### src/rtl/perceptron_trainer.sv
// Training sequencer for the perceptron core: loads labelled samples, replays them
// per epoch and counts mismatches. Optional run-wide error counter: PERCEPTRON_TRAINER_ERR_TOTAL_EN.
module perceptron_trainer #(
  parameter int N_SAMPLES  = 8,
  parameter int MAX_EPOCHS = 15,
  parameter int SETTLE     = 3
) (
  input  logic        clk,
  input  logic        reset,
  input  logic        load_valid,
  input  logic [7:0]  load_data,
  output logic        load_ready,
  input  logic [7:0]  threshold_cfg,
  input  logic        start,
  output logic        busy,
  output logic        done,
  output logic        converged,
  output logic [3:0]  epoch,
  output logic [3:0]  errors,
  output logic [15:0] err_total,
  output logic [6:0]  p_in,
  output logic [7:0]  p_threshold,
  output logic        p_exp_res,
  input  logic [1:0]  p_result
);
  localparam int AW = $clog2(N_SAMPLES);
  localparam int CW = AW + 1;
  localparam int SW = $clog2(SETTLE);

  typedef enum logic [2:0] {IDLE, APPLY, WAIT, CHECK, EPOCH_END} state_t;

  state_t        state;
  logic [7:0]    mem [N_SAMPLES];
  logic [AW-1:0] wr_ptr, rd_idx;
  logic [CW-1:0] count;
  logic [SW-1:0] settle;
  logic          accept, start_ok, mismatch, last_sample;

  assign load_ready  = (state == IDLE) && !start;
  assign accept      = load_valid && load_ready;
  assign start_ok    = (state == IDLE) && start && (count != '0);
  assign mismatch    = p_result != (p_exp_res ? 2'b01 : 2'b11);
  assign last_sample = {1'b0, rd_idx} == (count - CW'(1));

  // Sample storage survives reset; only the pointer and count are cleared.
  always_ff @(posedge clk)
    if (accept) mem[wr_ptr] <= load_data;

  always_ff @(posedge clk or negedge reset) begin
    if (!reset) begin
      state       <= IDLE;
      busy        <= 1'b0;
      done        <= 1'b0;
      converged   <= 1'b0;
      epoch       <= '0;
      errors      <= '0;
      p_in        <= '0;
      p_threshold <= '0;
      p_exp_res   <= 1'b0;
      wr_ptr      <= '0;
      count       <= '0;
      rd_idx      <= '0;
      settle      <= '0;
    end else begin
      case (state)
        IDLE: begin
          if (accept) begin
            wr_ptr <= wr_ptr + AW'(1);
            if (count != CW'(N_SAMPLES)) count <= count + CW'(1);
          end
          if (start_ok) begin
            p_threshold <= threshold_cfg;
            done        <= 1'b0;
            converged   <= 1'b0;
            epoch       <= '0;
            errors      <= '0;
            busy        <= 1'b1;
            rd_idx      <= '0;
            state       <= APPLY;
          end
        end
        APPLY: begin
          p_in      <= mem[rd_idx][6:0];
          p_exp_res <= mem[rd_idx][7];
          settle    <= SW'(SETTLE - 1);
          state     <= WAIT;
        end
        WAIT: begin
          if (settle == '0) state <= CHECK;
          else              settle <= settle - SW'(1);
        end
        CHECK: begin
          if (mismatch && errors != 4'hF) errors <= errors + 4'd1;
          if (last_sample) state <= EPOCH_END;
          else begin
            rd_idx <= rd_idx + AW'(1);
            state  <= APPLY;
          end
        end
        EPOCH_END: begin
          if (errors == '0 || epoch == 4'(MAX_EPOCHS - 1)) begin
            converged <= (errors == '0);
            done      <= 1'b1;
            busy      <= 1'b0;
            state     <= IDLE;
          end else begin
            epoch  <= epoch + 4'd1;
            errors <= '0;
            rd_idx <= '0;
            state  <= APPLY;
          end
        end
        default: state <= IDLE;
      endcase
    end
  end

`ifdef PERCEPTRON_TRAINER_ERR_TOTAL_EN
  logic [15:0] err_cnt;
  always_ff @(posedge clk or negedge reset) begin
    if (!reset)                                           err_cnt <= '0;
    else if (start_ok)                                    err_cnt <= '0;
    else if (state == CHECK && mismatch && err_cnt != 16'hFFFF) err_cnt <= err_cnt + 16'd1;
  end
  assign err_total = err_cnt;
`else
  assign err_total = 16'd0;
`endif

endmodule

### config.mk
export PLATFORM = ihp-sg13g2
export DESIGN_NAME = perceptron_trainer
export DESIGN_NICKNAME = d
export VERILOG_FILES = /design/src/rtl/perceptron_trainer.sv
export SDC_FILE = /design/constraint.sdc
export NUM_CORES = 1
export LEC_CHECK = 0
export ABC_CLOCK_PERIOD_IN_PS = 2950
export BUFFER_PORTS_ARGS = -buffer_cell sg13g2_buf_4
export CORE_ASPECT_RATIO = 1.75
export CORE_MARGIN = 18
export CORE_UTILIZATION = 60
export DETAILED_ROUTE_END_ITERATION = 8
export PLACE_DENSITY_LB_ADDON = 0.25
export SLEW_MARGIN = 20
export SYNTH_ARGS = -nofsm -noshare
export SYNTH_HDL_FRONTEND = slang
export SYNTH_SLANG_ARGS = --single-unit
### constraint.sdc
create_clock -name clk -period 2.95 [get_ports clk]
set_input_delay 0.59 -clock clk [delete_from_list [all_inputs] [get_ports clk]]
set_output_delay 0.59 -clock clk [all_outputs]
set_load 0.1 [all_outputs]
==> results.txt, run 1 <==
The kind of path behind the tightest hold check is reg -> reg. Counting the buffers created by CTS gives 17. The tools report the net load switching power as 1660 uW. Post-CTS timing repair inserted 0 buffers for setup. The logs give 611 MHz for the maximum operating frequency and 56.0% for the sequential element share of the synthesized area. In this run the cell area measured after placement is 10,200 sq um. Summing all flip-flop and latch instances after layout gives 5190 sq um. The final reports fail on max-fanout violations. Clock-pin slew was measured on the worst setup and hold paths at 0.03 ns. The tools report the type of element capturing the critical path as a flop.

Of all nets on the critical path, the largest fanout is 8. The compound-gate portion of the synthesized area was 5.40%; the area share of the largest cell type after synthesis was 56.0%. In the routed design, unresolved DRC markers number 0. Once routing completed, OpenROAD measured the worst setup slack at 1.31 ns.

The region available for standard cell placement spans 15,200 sq um. In this run, post-CTS hold repair placed 0 buffers. In this run, post-CTS repair resized a total of 0 instances.

The run gives 420 as the number of instances in the synthesized netlist. For the count of standard-cell rows, the log shows 43. Average detailed-routed wire length per instance: 28.1 um. TritonCTS built the clock tree. The logs give 0 for the final number of setup-violating endpoints and 3.12 ns for the data required time at the worst endpoint. In this run, the combinational gates consume 31.6% of the power. The final layout contains 556 nets. For the cell internal power dissipation, the log shows 4030 uW.

The synthesized netlist devotes 9.10% of its cell area to simple gates. For the wire length of the first global-routing pass, the log shows 24,100 um. Flip-flop and latch count after synthesis: 106. Per report_power, the clock group accounts for 21.4% of the total. The tools report the area used by multi-input combinational logic as 3470 sq um.

Dividing the detail-routed via count by the number of cells gives 6.15. Across all hold checks on the routed design, the worst slack comes to 0.294 ns. The proportion of layout cells with a drive suffix above 1 works out to 13.0%. The remaining max-slew budget at the tightest pin came out at 79.4%. The origin of the worst min-delay path is converged.

The number of instances on the worst hold path came out at 2. The final-report hold violation count was 0; the vertical die dimension was 200 um. Fill cells in the final layout number 656. Via count of the first global-routing pass: 3,446. In this run the critical register-to-register path is launched from rd_idx[0]. On the final layout, the worst clock skew is 0.00546 ns. For this block, the initial DRC count from the detailed router was 196. In this run switching power makes up 29.2% of total power. No sink is reached through more buffers than the 2 on the longest clock path.

The area growth from synthesis to layout is 18.1%. The critical path in this run is classified as reg -> reg. The global routing usage summed across all routing layers is 8.43%. The total wirelength of the detailed-routed design was 15,100 um; the sum of overflow across all layers after global routing was 0. After routing, the total negative slack on setup checks comes to 0 ns.

The number of cells on the worst reg-to-reg path is 6, and the number of top-level pins is 66. By area the synthesized netlist is led by sg13g2_dfrbpq_1 56%, sg13g2_mux2_1 14%, sg13g2_mux4_1 6.6%. The Yosys warning count is 1, and the transition at the pin with the smallest max-transition slack is 0.518 ns.

The number of distinct library cells after synthesis is 33. Data on the critical path arrives at its endpoint at 1.81 ns. End point of the worst hold path: converged. The design draws 5700 uW. The max-fanout violation count was 1; the static power due to leakage was 0.344 uW. The clock latency on the worst-skew pair is 0.30 ns. In this run the power density over the cells is 520 nW/um^2. The flow ran to the end, but the final reports show violations.

The run gives 5170 uV as the largest vdd supply drop. The tapcell count is 0, and the count of antenna diodes in the layout is 0. A synthesized cell averages 22.1 sq um. Startpoint kind of the worst setup timing path: a flop. Setup repair after global routing left no endpoint under its margin. The worst register-to-register path ends at p_in[5]. Before CTS, the worst setup slack after placement is 1.07 ns. The count of buffers inserted at the top-level ports is 49, and the share of the clock period used by the worst path is 55.5%. The tools report the part of the power in registers as 47.0%. Summed over all nets, the half-perimeter wirelength after detailed placement is 11,600 um. The first detailed-routing pass ran for 4 iterations. The minimum period implied by the final worst setup slack was 1.64 ns; the number of nets still failing antenna checks after routing was 0. The biggest area contributor in the post-synthesis netlist is sg13g2_dfrbpq_1. The logs give 1.31 ns for the reg2reg setup slack and 4 for the total number of H-tree levels. The floorplan die width works out to 130 um.

The die area is 26,100 sq um, and the clock sink total is 106. The initial antenna violation count is 0, and the maximum number of pins on one net before global-route repair is 17. The routed layout has 3,310 vias. Final weighted congestion in routability-driven placement: 0.608.

The final cell area excluding filler cells is 11,000 sq um, and the initial core utilization is 61.0%. The largest family of logic cells by synthesized area is multiplexers. Summing every instance area after synthesis gives 9270 sq um. The count of maximum capacitance violations came out at 0. The XOR/XNOR share of the synthesized area came out at 1.88%. The library cell used as clock root buffer is sg13g2_buf_8.

Share of cell area taken by muxes after synthesis: 21.1%. The final count of pins violating max slew came out at 0.
[Yosys cell counts]
cell / count
sg13g2_dfrbpq_1: 106
sg13g2_mux2_1: 74
sg13g2_buf_1: 35
sg13g2_a21oi_1: 25
sg13g2_nand2_1: 23
sg13g2_nor2_1: 17
sg13g2_mux4_1: 16
sg13g2_o21ai_1: 15
sg13g2_buf_2: 12
sg13g2_nand3_1: 11
sg13g2_nor2b_1: 11
sg13g2_inv_1: 9
sg13g2_xnor2_1: 9
sg13g2_and2_1: 7
sg13g2_nand2b_1: 6
sg13g2_a21o_1: 4
sg13g2_a22oi_1: 4
sg13g2_buf_8: 4
sg13g2_nor3_1: 4
sg13g2_or3_1: 4
sg13g2_a221oi_1: 3
sg13g2_buf_4: 3
sg13g2_nor2_2: 3
sg13g2_nor4_1: 3
sg13g2_xor2_1: 3
sg13g2_nand4_1: 2
sg13g2_and3_1: 1
sg13g2_buf_16: 1
sg13g2_nand3b_1: 1
sg13g2_nor4_2: 1
sg13g2_or4_1: 1
sg13g2_tiehi: 1
sg13g2_tielo: 1
[flip-flops by register name (all words and copies together), names as in the netlist]
signal and cells:
p_exp_res 1, mem 64, errors 4, rd_idx 3, converged 1, wr_ptr 3
epoch 4, p_threshold 8, busy 1, settle 2, count 4, done 1
state 3, p_in 7
[routing by layer]
metal   vias up  wire [um]  global-route usage, %
Metal1     1709          -                      -
Metal4        0        669                  0.260
Metal2     1519       8450                   24.1
Metal5        -          0                      0
Metal3       82       5980                   11.3
[worst max-delay path by stage]
stage                   start  slack (ns)         end
detailed placement      start        1.07   mem[6][4]
finish              rd_idx[0]        1.31     p_in[5]
floorplan               start        0.72   mem[3][0]
CTS                     start        1.30  load_ready
global route        rd_idx[0]        1.23     p_in[5]
global placement        start        1.10   mem[6][2]
[placed cells by master (no fill, tap or decap), types with 9 or more instances in the layout]
| cell | n |
|---|---|
| sg13g2_a21oi_1 | 25 |
| sg13g2_buf_4 | 49 |
| sg13g2_nand2_1 | 23 |
| sg13g2_tielo | 16 |
| sg13g2_buf_1 | 23 |
| sg13g2_xnor2_1 | 9 |
| sg13g2_buf_16 | 16 |
| sg13g2_mux4_1 | 16 |
| sg13g2_o21ai_1 | 15 |
| sg13g2_nor2_1 | 17 |
| sg13g2_inv_1 | 15 |
| sg13g2_tiehi | 64 |
| sg13g2_nor2b_1 | 11 |
| sg13g2_dfrbpq_1 | 106 |
| sg13g2_nand3_1 | 11 |
| sg13g2_mux2_1 | 74 |
[power groups by stage]
stage	logic (uW)	clock network [uW]	registers, uW
final	1800	1220	2680
after global routing	1910	1290	2720
after CTS	1810	1240	2680
after detailed placement	1800	0	2700
after global placement	1760	0	2690
after floorplan	1020	0	3110
[worst max-delay path: stages, from the launching register on]
cell             delay, ns
sg13g2_dfrbpq_1       0.20
sg13g2_buf_1          0.32
sg13g2_buf_1          0.39
sg13g2_mux4_1         0.32
sg13g2_nor2b_1        0.08
sg13g2_a21oi_1        0.11
sg13g2_a21oi_1        0.08
[area by class of cell]
cell class | instances | area share (%)
Sequential cell | 106 | 47.4
Multi-Input combinational cell | 248 | 31.7
Timing Repair Buffer | 72 | 8.02
Clock buffer | 17 | 6.84
Tie cell | 80 | 5.30
Inverter | 9 | 0.447
Clock inverter | 6 | 0.298
[cell families (layout without fill, tap and decap cells)]
family,Yosys count,after routing
muxes,90,90
and+or+nand+nor,95,95
xor gates and xnor gates,12,12
buffers and inverters,64,104
AOI/OAI and AO/OA,51,51
DFF,106,106
other,2,80
[stage by stage]
stage / utilization, % / std cells
detailed placement: 66.9 / 515
floorplan: - / 498
finish: 72.0 / 538
global placement: 66.9 / 515
global route: 72.0 / 538
CTS: 72.0 / 538
No activity file was read; power rests on OpenSTA's default activity.
==> run 2: changes to the inputs <==
ABC_CLOCK_PERIOD_IN_PS = 1400   (was 2950)
CORE_UTILIZATION = 52   (was 60)
clock period = 1.4 ns   (was 2.95 ns; I/O delays follow)
==> run 2 against run 1 <==
- the run still ends with max-fanout violations unresolved
- final area is 2.3% higher
- register-to-register slack worse by 1.2 ns
- critical path depth is 3 lower
- largest cell class unchanged
==> results.txt, run 2 (synthesis gave the netlist of run 1 again) <==
The count of antenna diodes in the layout is 0 (unchanged). The capturing point of the worst reg2reg path is mem[7][6] (was p_in[5]). The vertical die dimension was 213 um (was 200 um); the delay contributed by the slowest stage of the critical path was 0.23 ns (was 0.39 ns).

The logs give 770 MHz for the maximum operating frequency and 0 (unchanged) for the final number of setup-violating endpoints. For the residual DRC count, the log shows 0 (unchanged). The type of element capturing the critical path is a primary output (was a flop). The worst path arrival time was 1.02 ns (was 1.81 ns); the number of nets at the end of the flow was 577 (was 556).

The post-CTS setup buffer count was 0 (unchanged); the minimum period implied by the final worst setup slack was 1.30 ns. For the via count of the first global-routing pass, the log shows 3,502 (was 3,446). The tools report the global routing usage summed across all routing layers as 7.48% (was 8.43%). The average detailed-routed wire length per instance works out to 26.9 um (was 28.1 um). The type of the setup path with the least slack is reg -> out (was reg -> reg). Reg2reg setup slack: 0.12 ns (was 1.31 ns). The core area was 17,400 sq um (was 15,200 sq um); the number of nets still failing antenna checks after routing was 0 (unchanged).

The number of flip-flops in the largest register is 64 (unchanged). The tools report the startpoint of the worst register-to-register path as state[2] (was rd_idx[0]). The data required time at the worst endpoint came out at 1.12 ns (was 3.12 ns).

The run gives 88.9% (was 79.4%) as the remaining max-slew budget at the tightest pin. The count of maximum capacitance violations was 0 (unchanged). The max-fanout violation count was 1 (unchanged); the final cell area excluding filler cells was 11,200 sq um (was 11,000 sq um). The power per cell area is 1080 nW/um^2 (was 520 nW/um^2), and the total number of H-tree levels is 4 (unchanged).

The sum of buffers and inverters on the critical path was 2 (unchanged); the clock latency on the worst-skew pair was 0.30 ns (about the same). The total CTS buffers came out at 17 (unchanged). The proportion of layout cells with a drive suffix above 1 works out to 15.4% (was 13.0%).

For the total power of the final layout, the log shows 12,100 uW (was 5700 uW). Setup repair after global routing left no endpoint under its margin. The tools report the filler cell count in the final layout as 808 (was 656). The startpoint kind of the worst setup timing path was a flop (unchanged).

Largest register by flop count: mem (unchanged). The total placed instance area is 10,400 sq um (was 10,200 sq um), and the clock-pin slew on the worst setup and hold paths is 0.03 ns (about the same). Highest-count cells in the layout ignoring fill and taps: 105 x sg13g2_dfrbpq_1, 74 x sg13g2_mux2_1, 64 x sg13g2_tiehi (was 106 x sg13g2_dfrbpq_1, 74 x sg13g2_mux2_1, 64 x sg13g2_tiehi). The logs give 17 (unchanged) for the maximum number of pins on one net before global-route repair and 0 (unchanged) for the final-report hold violation count. The tools report the clock sink total as 106 (unchanged).

The run finished, with violations left. TritonCTS built the clock tree. Violations in the final reports: max-fanout violations (unchanged). The logs give 3,258 (was 3,310) for the total number of vias and 11,800 um (was 11,600 um) for the total half-perimeter wirelength after legalization and detailed placement. The average vias per placed instance is 5.83 (was 6.15). The tools report the library cell used as clock root buffer as sg13g2_buf_8 (unchanged). Largest vdd supply drop: 8650 uV (was 5170 uV). Hold buffer count at CTS: 0 (unchanged).

Tapcell count: 0 (unchanged). The end point of the worst hold path was p_threshold[5] (was converged). Floorplan die width: 137 um (was 130 um).

The tools report the wire length of the first global-routing pass as 24,100 um (about the same). The total wirelength of the detailed-routed design is 15,000 um (was 15,100 um). Final weighted congestion in routability-driven placement: 0.554 (was 0.608). The die area is 29,100 sq um (was 26,100 sq um), and the largest fanout on the critical path is 7 (was 8). The number of instances on the worst hold path works out to 2 (unchanged). The number of cells on the worst reg-to-reg path is 6 (unchanged), and the worst-case clock skew is 0.00991 ns (was 0.00546 ns). Top Registers: mem: 64 flops, p_threshold: 8 flops, p_in: 7 flops (unchanged). The final standard cell utilization of the core came out at 64.2% (was 72.0%). For the sum of overflow across all layers after global routing, the log shows 0 (unchanged).

The initial core utilization was 53.2% (was 61.0%). The final count of pins violating max slew was 0 (unchanged). The origin of the worst min-delay path was threshold_cfg[5] (was converged). The transition at the pin with the smallest max-transition slack works out to 0.279 ns (was 0.518 ns). After layout, the worst path uses 92.8% of the clock period.

The count of buffers inserted at the top-level ports was 49 (unchanged); the count of standard-cell rows was 46 (was 43). The kind of path behind the tightest hold check was in -> reg (was reg -> reg). The kind of cell adding the most delay to the critical path was buffers and inverters (unchanged).

The area growth from synthesis to layout was 20.8% (was 18.1%). The number of top-level pins is 66 (unchanged). Crit-path cells: nor4_2 > buf_1 > buf_4 (was buf_1 > buf_1 > mux4_1 > nor2b_1 > a21oi_1 > a21oi_1). The initial antenna violation count was 0 (unchanged); the maximum buffer depth of the clock tree was 2 (unchanged). The DRC violation total after the first TritonRoute iteration was 135 (was 196). The most common cell after layout, fill and taps aside is sg13g2_dfrbpq_1 (unchanged). The cell with the largest stage delay on the worst path is sg13g2_dfrbpq_1 (was sg13g2_buf_1). The run gives 0.174 ns (was 0.294 ns) as the minimum hold slack.

The logs give 4 (unchanged) for the number of detailed-route iterations in the first pass and 0.472 uW (was 0.344 uW) for the static power due to leakage.
==> run 2: cell count changes in the layout (fill, tap and decap cells not counted), sizes merged <==
| cell | change |
|---|---|
| buf | +21 |
==> run 2: where the power goes <==
part	total (uW)	internal, uW	switching, uW
combinational	3830	1600	2230
sequential	5680	5240	436
clock	2590	1720	862
==> run 2: worst max-delay path by stage <==
stage / cells past startpoint / slack [ns] / to / start
finish: 3 / 0.10 / load_ready / state[2]
CTS: 6 / 0.07 / errors[2] / errors[0]
detailed placement: 7 / 0.02 / mem[1][4] / start
global placement: 7 / 0.06 / mem[1][3] / start
global route: 3 / 0.01 / load_ready / state[2]
floorplan: 7 / -0.55 / mem[3][0] / start
==> run 2: stage by stage <==
| step | setup WS, ns | setup TNS (ns) | instances |
|---|---|---|---|
| 6_report | 0.100 | 0 | 559 |
| 5_1_grt | 0.0143 | 0 | 559 |
| 4_1_cts | 0.0743 | 0 | 559 |
| 3_5_place_dp | 0.0151 | 0 | 536 |
| 3_3_place_gp | 0.0557 | 0 | 536 |
| 2_1_floorplan | -0.555 | -30.29 | 498 |
==> run 2: cell type report <==
cell class	count	area, sq um	share of cell area, %
tie cells	80	581	5.18
multi-input cells	248	3480	31.1
clock buffers	17	749	6.69
repair buffers	93	1110	9.93
inverters	9	49.0	0.437
clock inverters	6	32.7	0.292
flip-flops and latches	106	5190	46.4
==> run 2: per-layer routing <==
metal,global-route usage (%),routed length [um]
Metal2,20.7,8520
Metal3,10.5,6120
Metal4,0.194,407
Metal5,0,0
==> run 2: what timing repair did <==
item | 4_1_cts | 5_1_grt
setup endpoints to repair | 0 | 3
endpoints found under the hold margin | 0 | 0
gates resized for setup | 0 | 2
==> run 3: changes to the inputs <==
CORE_UTILIZATION = 45   (was 52)
==> run 3 against run 2 <==
- the flow still finishes with violations (max-fanout violations)
- count of clock-buffer cells in the layout did not move
- worst setup slack lost 0.0020 ns
- global-route usage is 0.64 points lower
- clock skew fell by 0.0015 ns
- combinational power about the same
- clock power is essentially flat
- register-to-register slack better by 0.03 ns
- largest cell class unchanged
- largest power group unchanged
==> results.txt, run 3 (synthesis gave the netlist of run 1 again) <==
The flow ran to the end, but the final reports show violations. Violations in the final reports: max-fanout violations (unchanged). Floorplan die width: 145 um (was 137 um). The average vias per placed instance was 5.96 (was 5.83); the total CTS buffers was 17 (unchanged).

The tools report the count of standard-cell rows as 50 (was 46). The tools report the largest vdd supply drop as 13,100 uV (was 8650 uV). The tools report the net load switching power as 3550 uW (was 3530 uW).

The run gives 0 (unchanged) as the residual DRC count. The tools report the initial core utilization as 45.4% (was 53.2%). The most common cell after layout, fill and taps aside is sg13g2_dfrbpq_1 (unchanged).

The logs give 0 (unchanged) for the post-CTS setup buffer count and 1 (unchanged) for the max-fanout violation count. The DRC violation total after the first TritonRoute iteration came out at 134 (was 135). The count of maximum capacitance violations is 0 (unchanged).

Type of the setup path with the least slack: reg -> out (unchanged). For the area used by multi-input combinational logic, the log shows 3470 sq um (was 3480 sq um). The hold buffer count at CTS is 0 (unchanged).

The logs give 47.0% (about the same) for the part of the power in registers and 21.3% (was 21.4%) for the clock share of power. The logic gate share of total power came out at 31.7% (about the same). The logs give 0.651 uW (was 0.472 uW) for the static power due to leakage and 17 (unchanged) for the maximum number of pins on one net before global-route repair.

The run gives 4 (unchanged) as the total number of H-tree levels. The logs give 559 (unchanged) for the final instance count without filler cells and 0.0638 ns (was 0.0151 ns) for the worst slack at placement. Crit-path cells: nor4_2 > buf_1 > buf_4 (unchanged).

The reg2reg setup slack was 0.15 ns (was 0.12 ns); the number of top-level pins was 66 (unchanged). The cell internal power dissipation came out at 8560 uW (about the same). The vertical die dimension is 226 um (was 213 um).

The kind of cell adding the most delay to the critical path was buffers and inverters (unchanged). Worst path arrival time: 1.02 ns (about the same). The tools report the final number of setup-violating endpoints as 0 (unchanged). The final weighted congestion in routability-driven placement was 0.555 (was 0.554). The fraction of power spent switching nets is 29.3% (was 29.2%). The average detailed-routed wire length per instance came out at 28.1 um (was 26.9 um). Proportion of layout cells with a drive suffix above 1: 15.6% (was 15.4%).

Top Registers: mem: 64 flops, p_threshold: 8 flops, p_in: 7 flops (unchanged). Setup repair after global routing left no endpoint under its margin. The post-cts sizing count came out at 0 (unchanged). The final count of pins violating max slew was 0 (unchanged); the data required time at the worst endpoint was 1.12 ns (about the same).

The worst-case clock skew is 0.00838 ns (was 0.00991 ns), and the final-report hold violation count is 0 (unchanged). The cell with the largest stage delay on the worst path is sg13g2_dfrbpq_1 (unchanged). For the initial antenna violation count, the log shows 0 (unchanged). Delay contributed by the slowest stage of the critical path: 0.23 ns (about the same).

Core area: 20,400 sq um (was 17,400 sq um). The sum of buffers and inverters on the critical path was 2 (unchanged). The tools report the type of element capturing the critical path as a primary output (unchanged). The final cell area excluding filler cells was 11,200 sq um (about the same); the number of flip-flops in the largest register was 64 (unchanged). Highest-count cells in the layout ignoring fill and taps: 105 x sg13g2_dfrbpq_1, 74 x sg13g2_mux2_1, 64 x sg13g2_tiehi (unchanged). The logs give 2 (unchanged) for the maximum buffer depth of the clock tree and 15,700 um (was 15,000 um) for the total wirelength of the detailed-routed design. The count of antenna diodes in the layout was 0 (unchanged).

The count of buffers inserted at the top-level ports works out to 49 (unchanged). The run gives 12,100 uW (about the same) as the total power of the final layout. The tapcell count was 0 (unchanged); the final worst-path setup slack was 0.0985 ns (was 0.100 ns).

The sum of overflow across all layers after global routing is 0 (unchanged). The total half-perimeter wirelength after legalization and detailed placement is 12,300 um (was 11,800 um). The clock sink total was 106 (unchanged). The remaining max-slew budget at the tightest pin is 89.7% (was 88.9%), and the area growth from synthesis to layout is 20.9% (was 20.8%). The clock latency on the worst-skew pair came out at 0.30 ns (about the same). Number of cells after detailed placement: 536 (unchanged). The clock-pin slew on the worst setup and hold paths is 0.03 ns (about the same), and the transition at the pin with the smallest max-transition slack is 0.259 ns (was 0.279 ns). The area of all sequential standard cells was 5190 sq um (unchanged). TritonCTS built the clock tree. Total number of vias: 3,331 (was 3,258).

The power per cell area came out at 1080 nW/um^2 (about the same). Largest fanout on the critical path: 7 (unchanged). The die area was 32,600 sq um (was 29,100 sq um); the minimum period implied by the final worst setup slack was 1.30 ns (about the same). The share of the clock period used by the worst path is 93.0% (was 92.8%). The minimum hold slack is 0.172 ns (was 0.174 ns), and the maximum operating frequency is 768 MHz (was 770 MHz). The kind of path behind the tightest hold check is in -> reg (unchanged). The library cell used as clock root buffer was sg13g2_buf_8 (unchanged). The number of nets at the end of the flow is 577 (unchanged), and the number of nets still failing antenna checks after routing is 0 (unchanged). The via count of the first global-routing pass was 3,494 (was 3,502); the total placed instance area was 10,400 sq um (about the same). The tools report the global routing usage summed across all routing layers as 6.84% (was 7.48%). For the number of detailed-route iterations in the first pass, the log shows 4 (unchanged). The wire length of the first global-routing pass is 24,500 um (was 24,100 um).

The startpoint kind of the worst setup timing path is a flop (unchanged). For the filler cell count in the final layout, the log shows 1,072 (was 808). Largest register by flop count: mem (unchanged).
## run 3: cell count changes in the layout (fill, tap and decap cells not counted)
cell and delta:
sg13g2_buf_1 -2, sg13g2_buf_4 +1, sg13g2_buf_8 +1, sg13g2_nor4_1 +1, sg13g2_nor4_2 -1
## run 3: cell type report
type	instances	share of cell area, %
Clock inverter	6	0.291
Clock buffer	17	6.68
Tie cell	80	5.18
Inverter	9	0.437
Timing Repair Buffer	93	10.1
Multi-Input combinational cell	248	31.0
Sequential cell	106	46.3
## run 3: per-stage QoR
stage / util (%) / setup TNS [ns]
CTS: 54.9 / 0
global route: 54.9 / 0
finish: 54.9 / 0
floorplan: - / -30.29
global placement: 51.1 / 0
detailed placement: 51.1 / 0
## run 3: final timing paths
kind	startpoint	to	cells past startpoint
setup / recovery	state[0]	load_ready	3
hold / removal	threshold_cfg[1]	p_threshold[1]	2
setup reg to reg	state[0]	mem[3][2]	6
hold reg to reg	busy	busy	2
max in group asynchronous	reset	p_exp_res	3
min in group asynchronous	reset	p_in[1]	1
## run 3: power groups by stage
stage	Sequential, uW	Clock [uW]	Combinational, uW
floorplan	6560	0	2140
global placement	5720	0	3790
detailed placement	5730	0	3840
CTS	5700	2620	3860
global route	5770	2730	4090
finish	5690	2590	3840
## run 3: routing by layer
layer   vias to the layer above  GRT usage, %  part of all wire [%]  wire (um)
Metal2                     1530          19.4                    58       9160
Metal1                     1748             -                     -          -
Metal4                        0             0                   2.5        396
Metal3                       53          9.25                    39       6180
Metal5                        -             0                     0          0
## run 3: worst reg2reg max path: stages, from the launching register on
cell and delay (ns):
sg13g2_dfrbpq_1 0.23, sg13g2_nor4_2 0.20, sg13g2_and2_1 0.14, sg13g2_nand3_1 0.18
sg13g2_nor2_2 0.11, sg13g2_buf_8 0.11, sg13g2_mux2_1 0.16
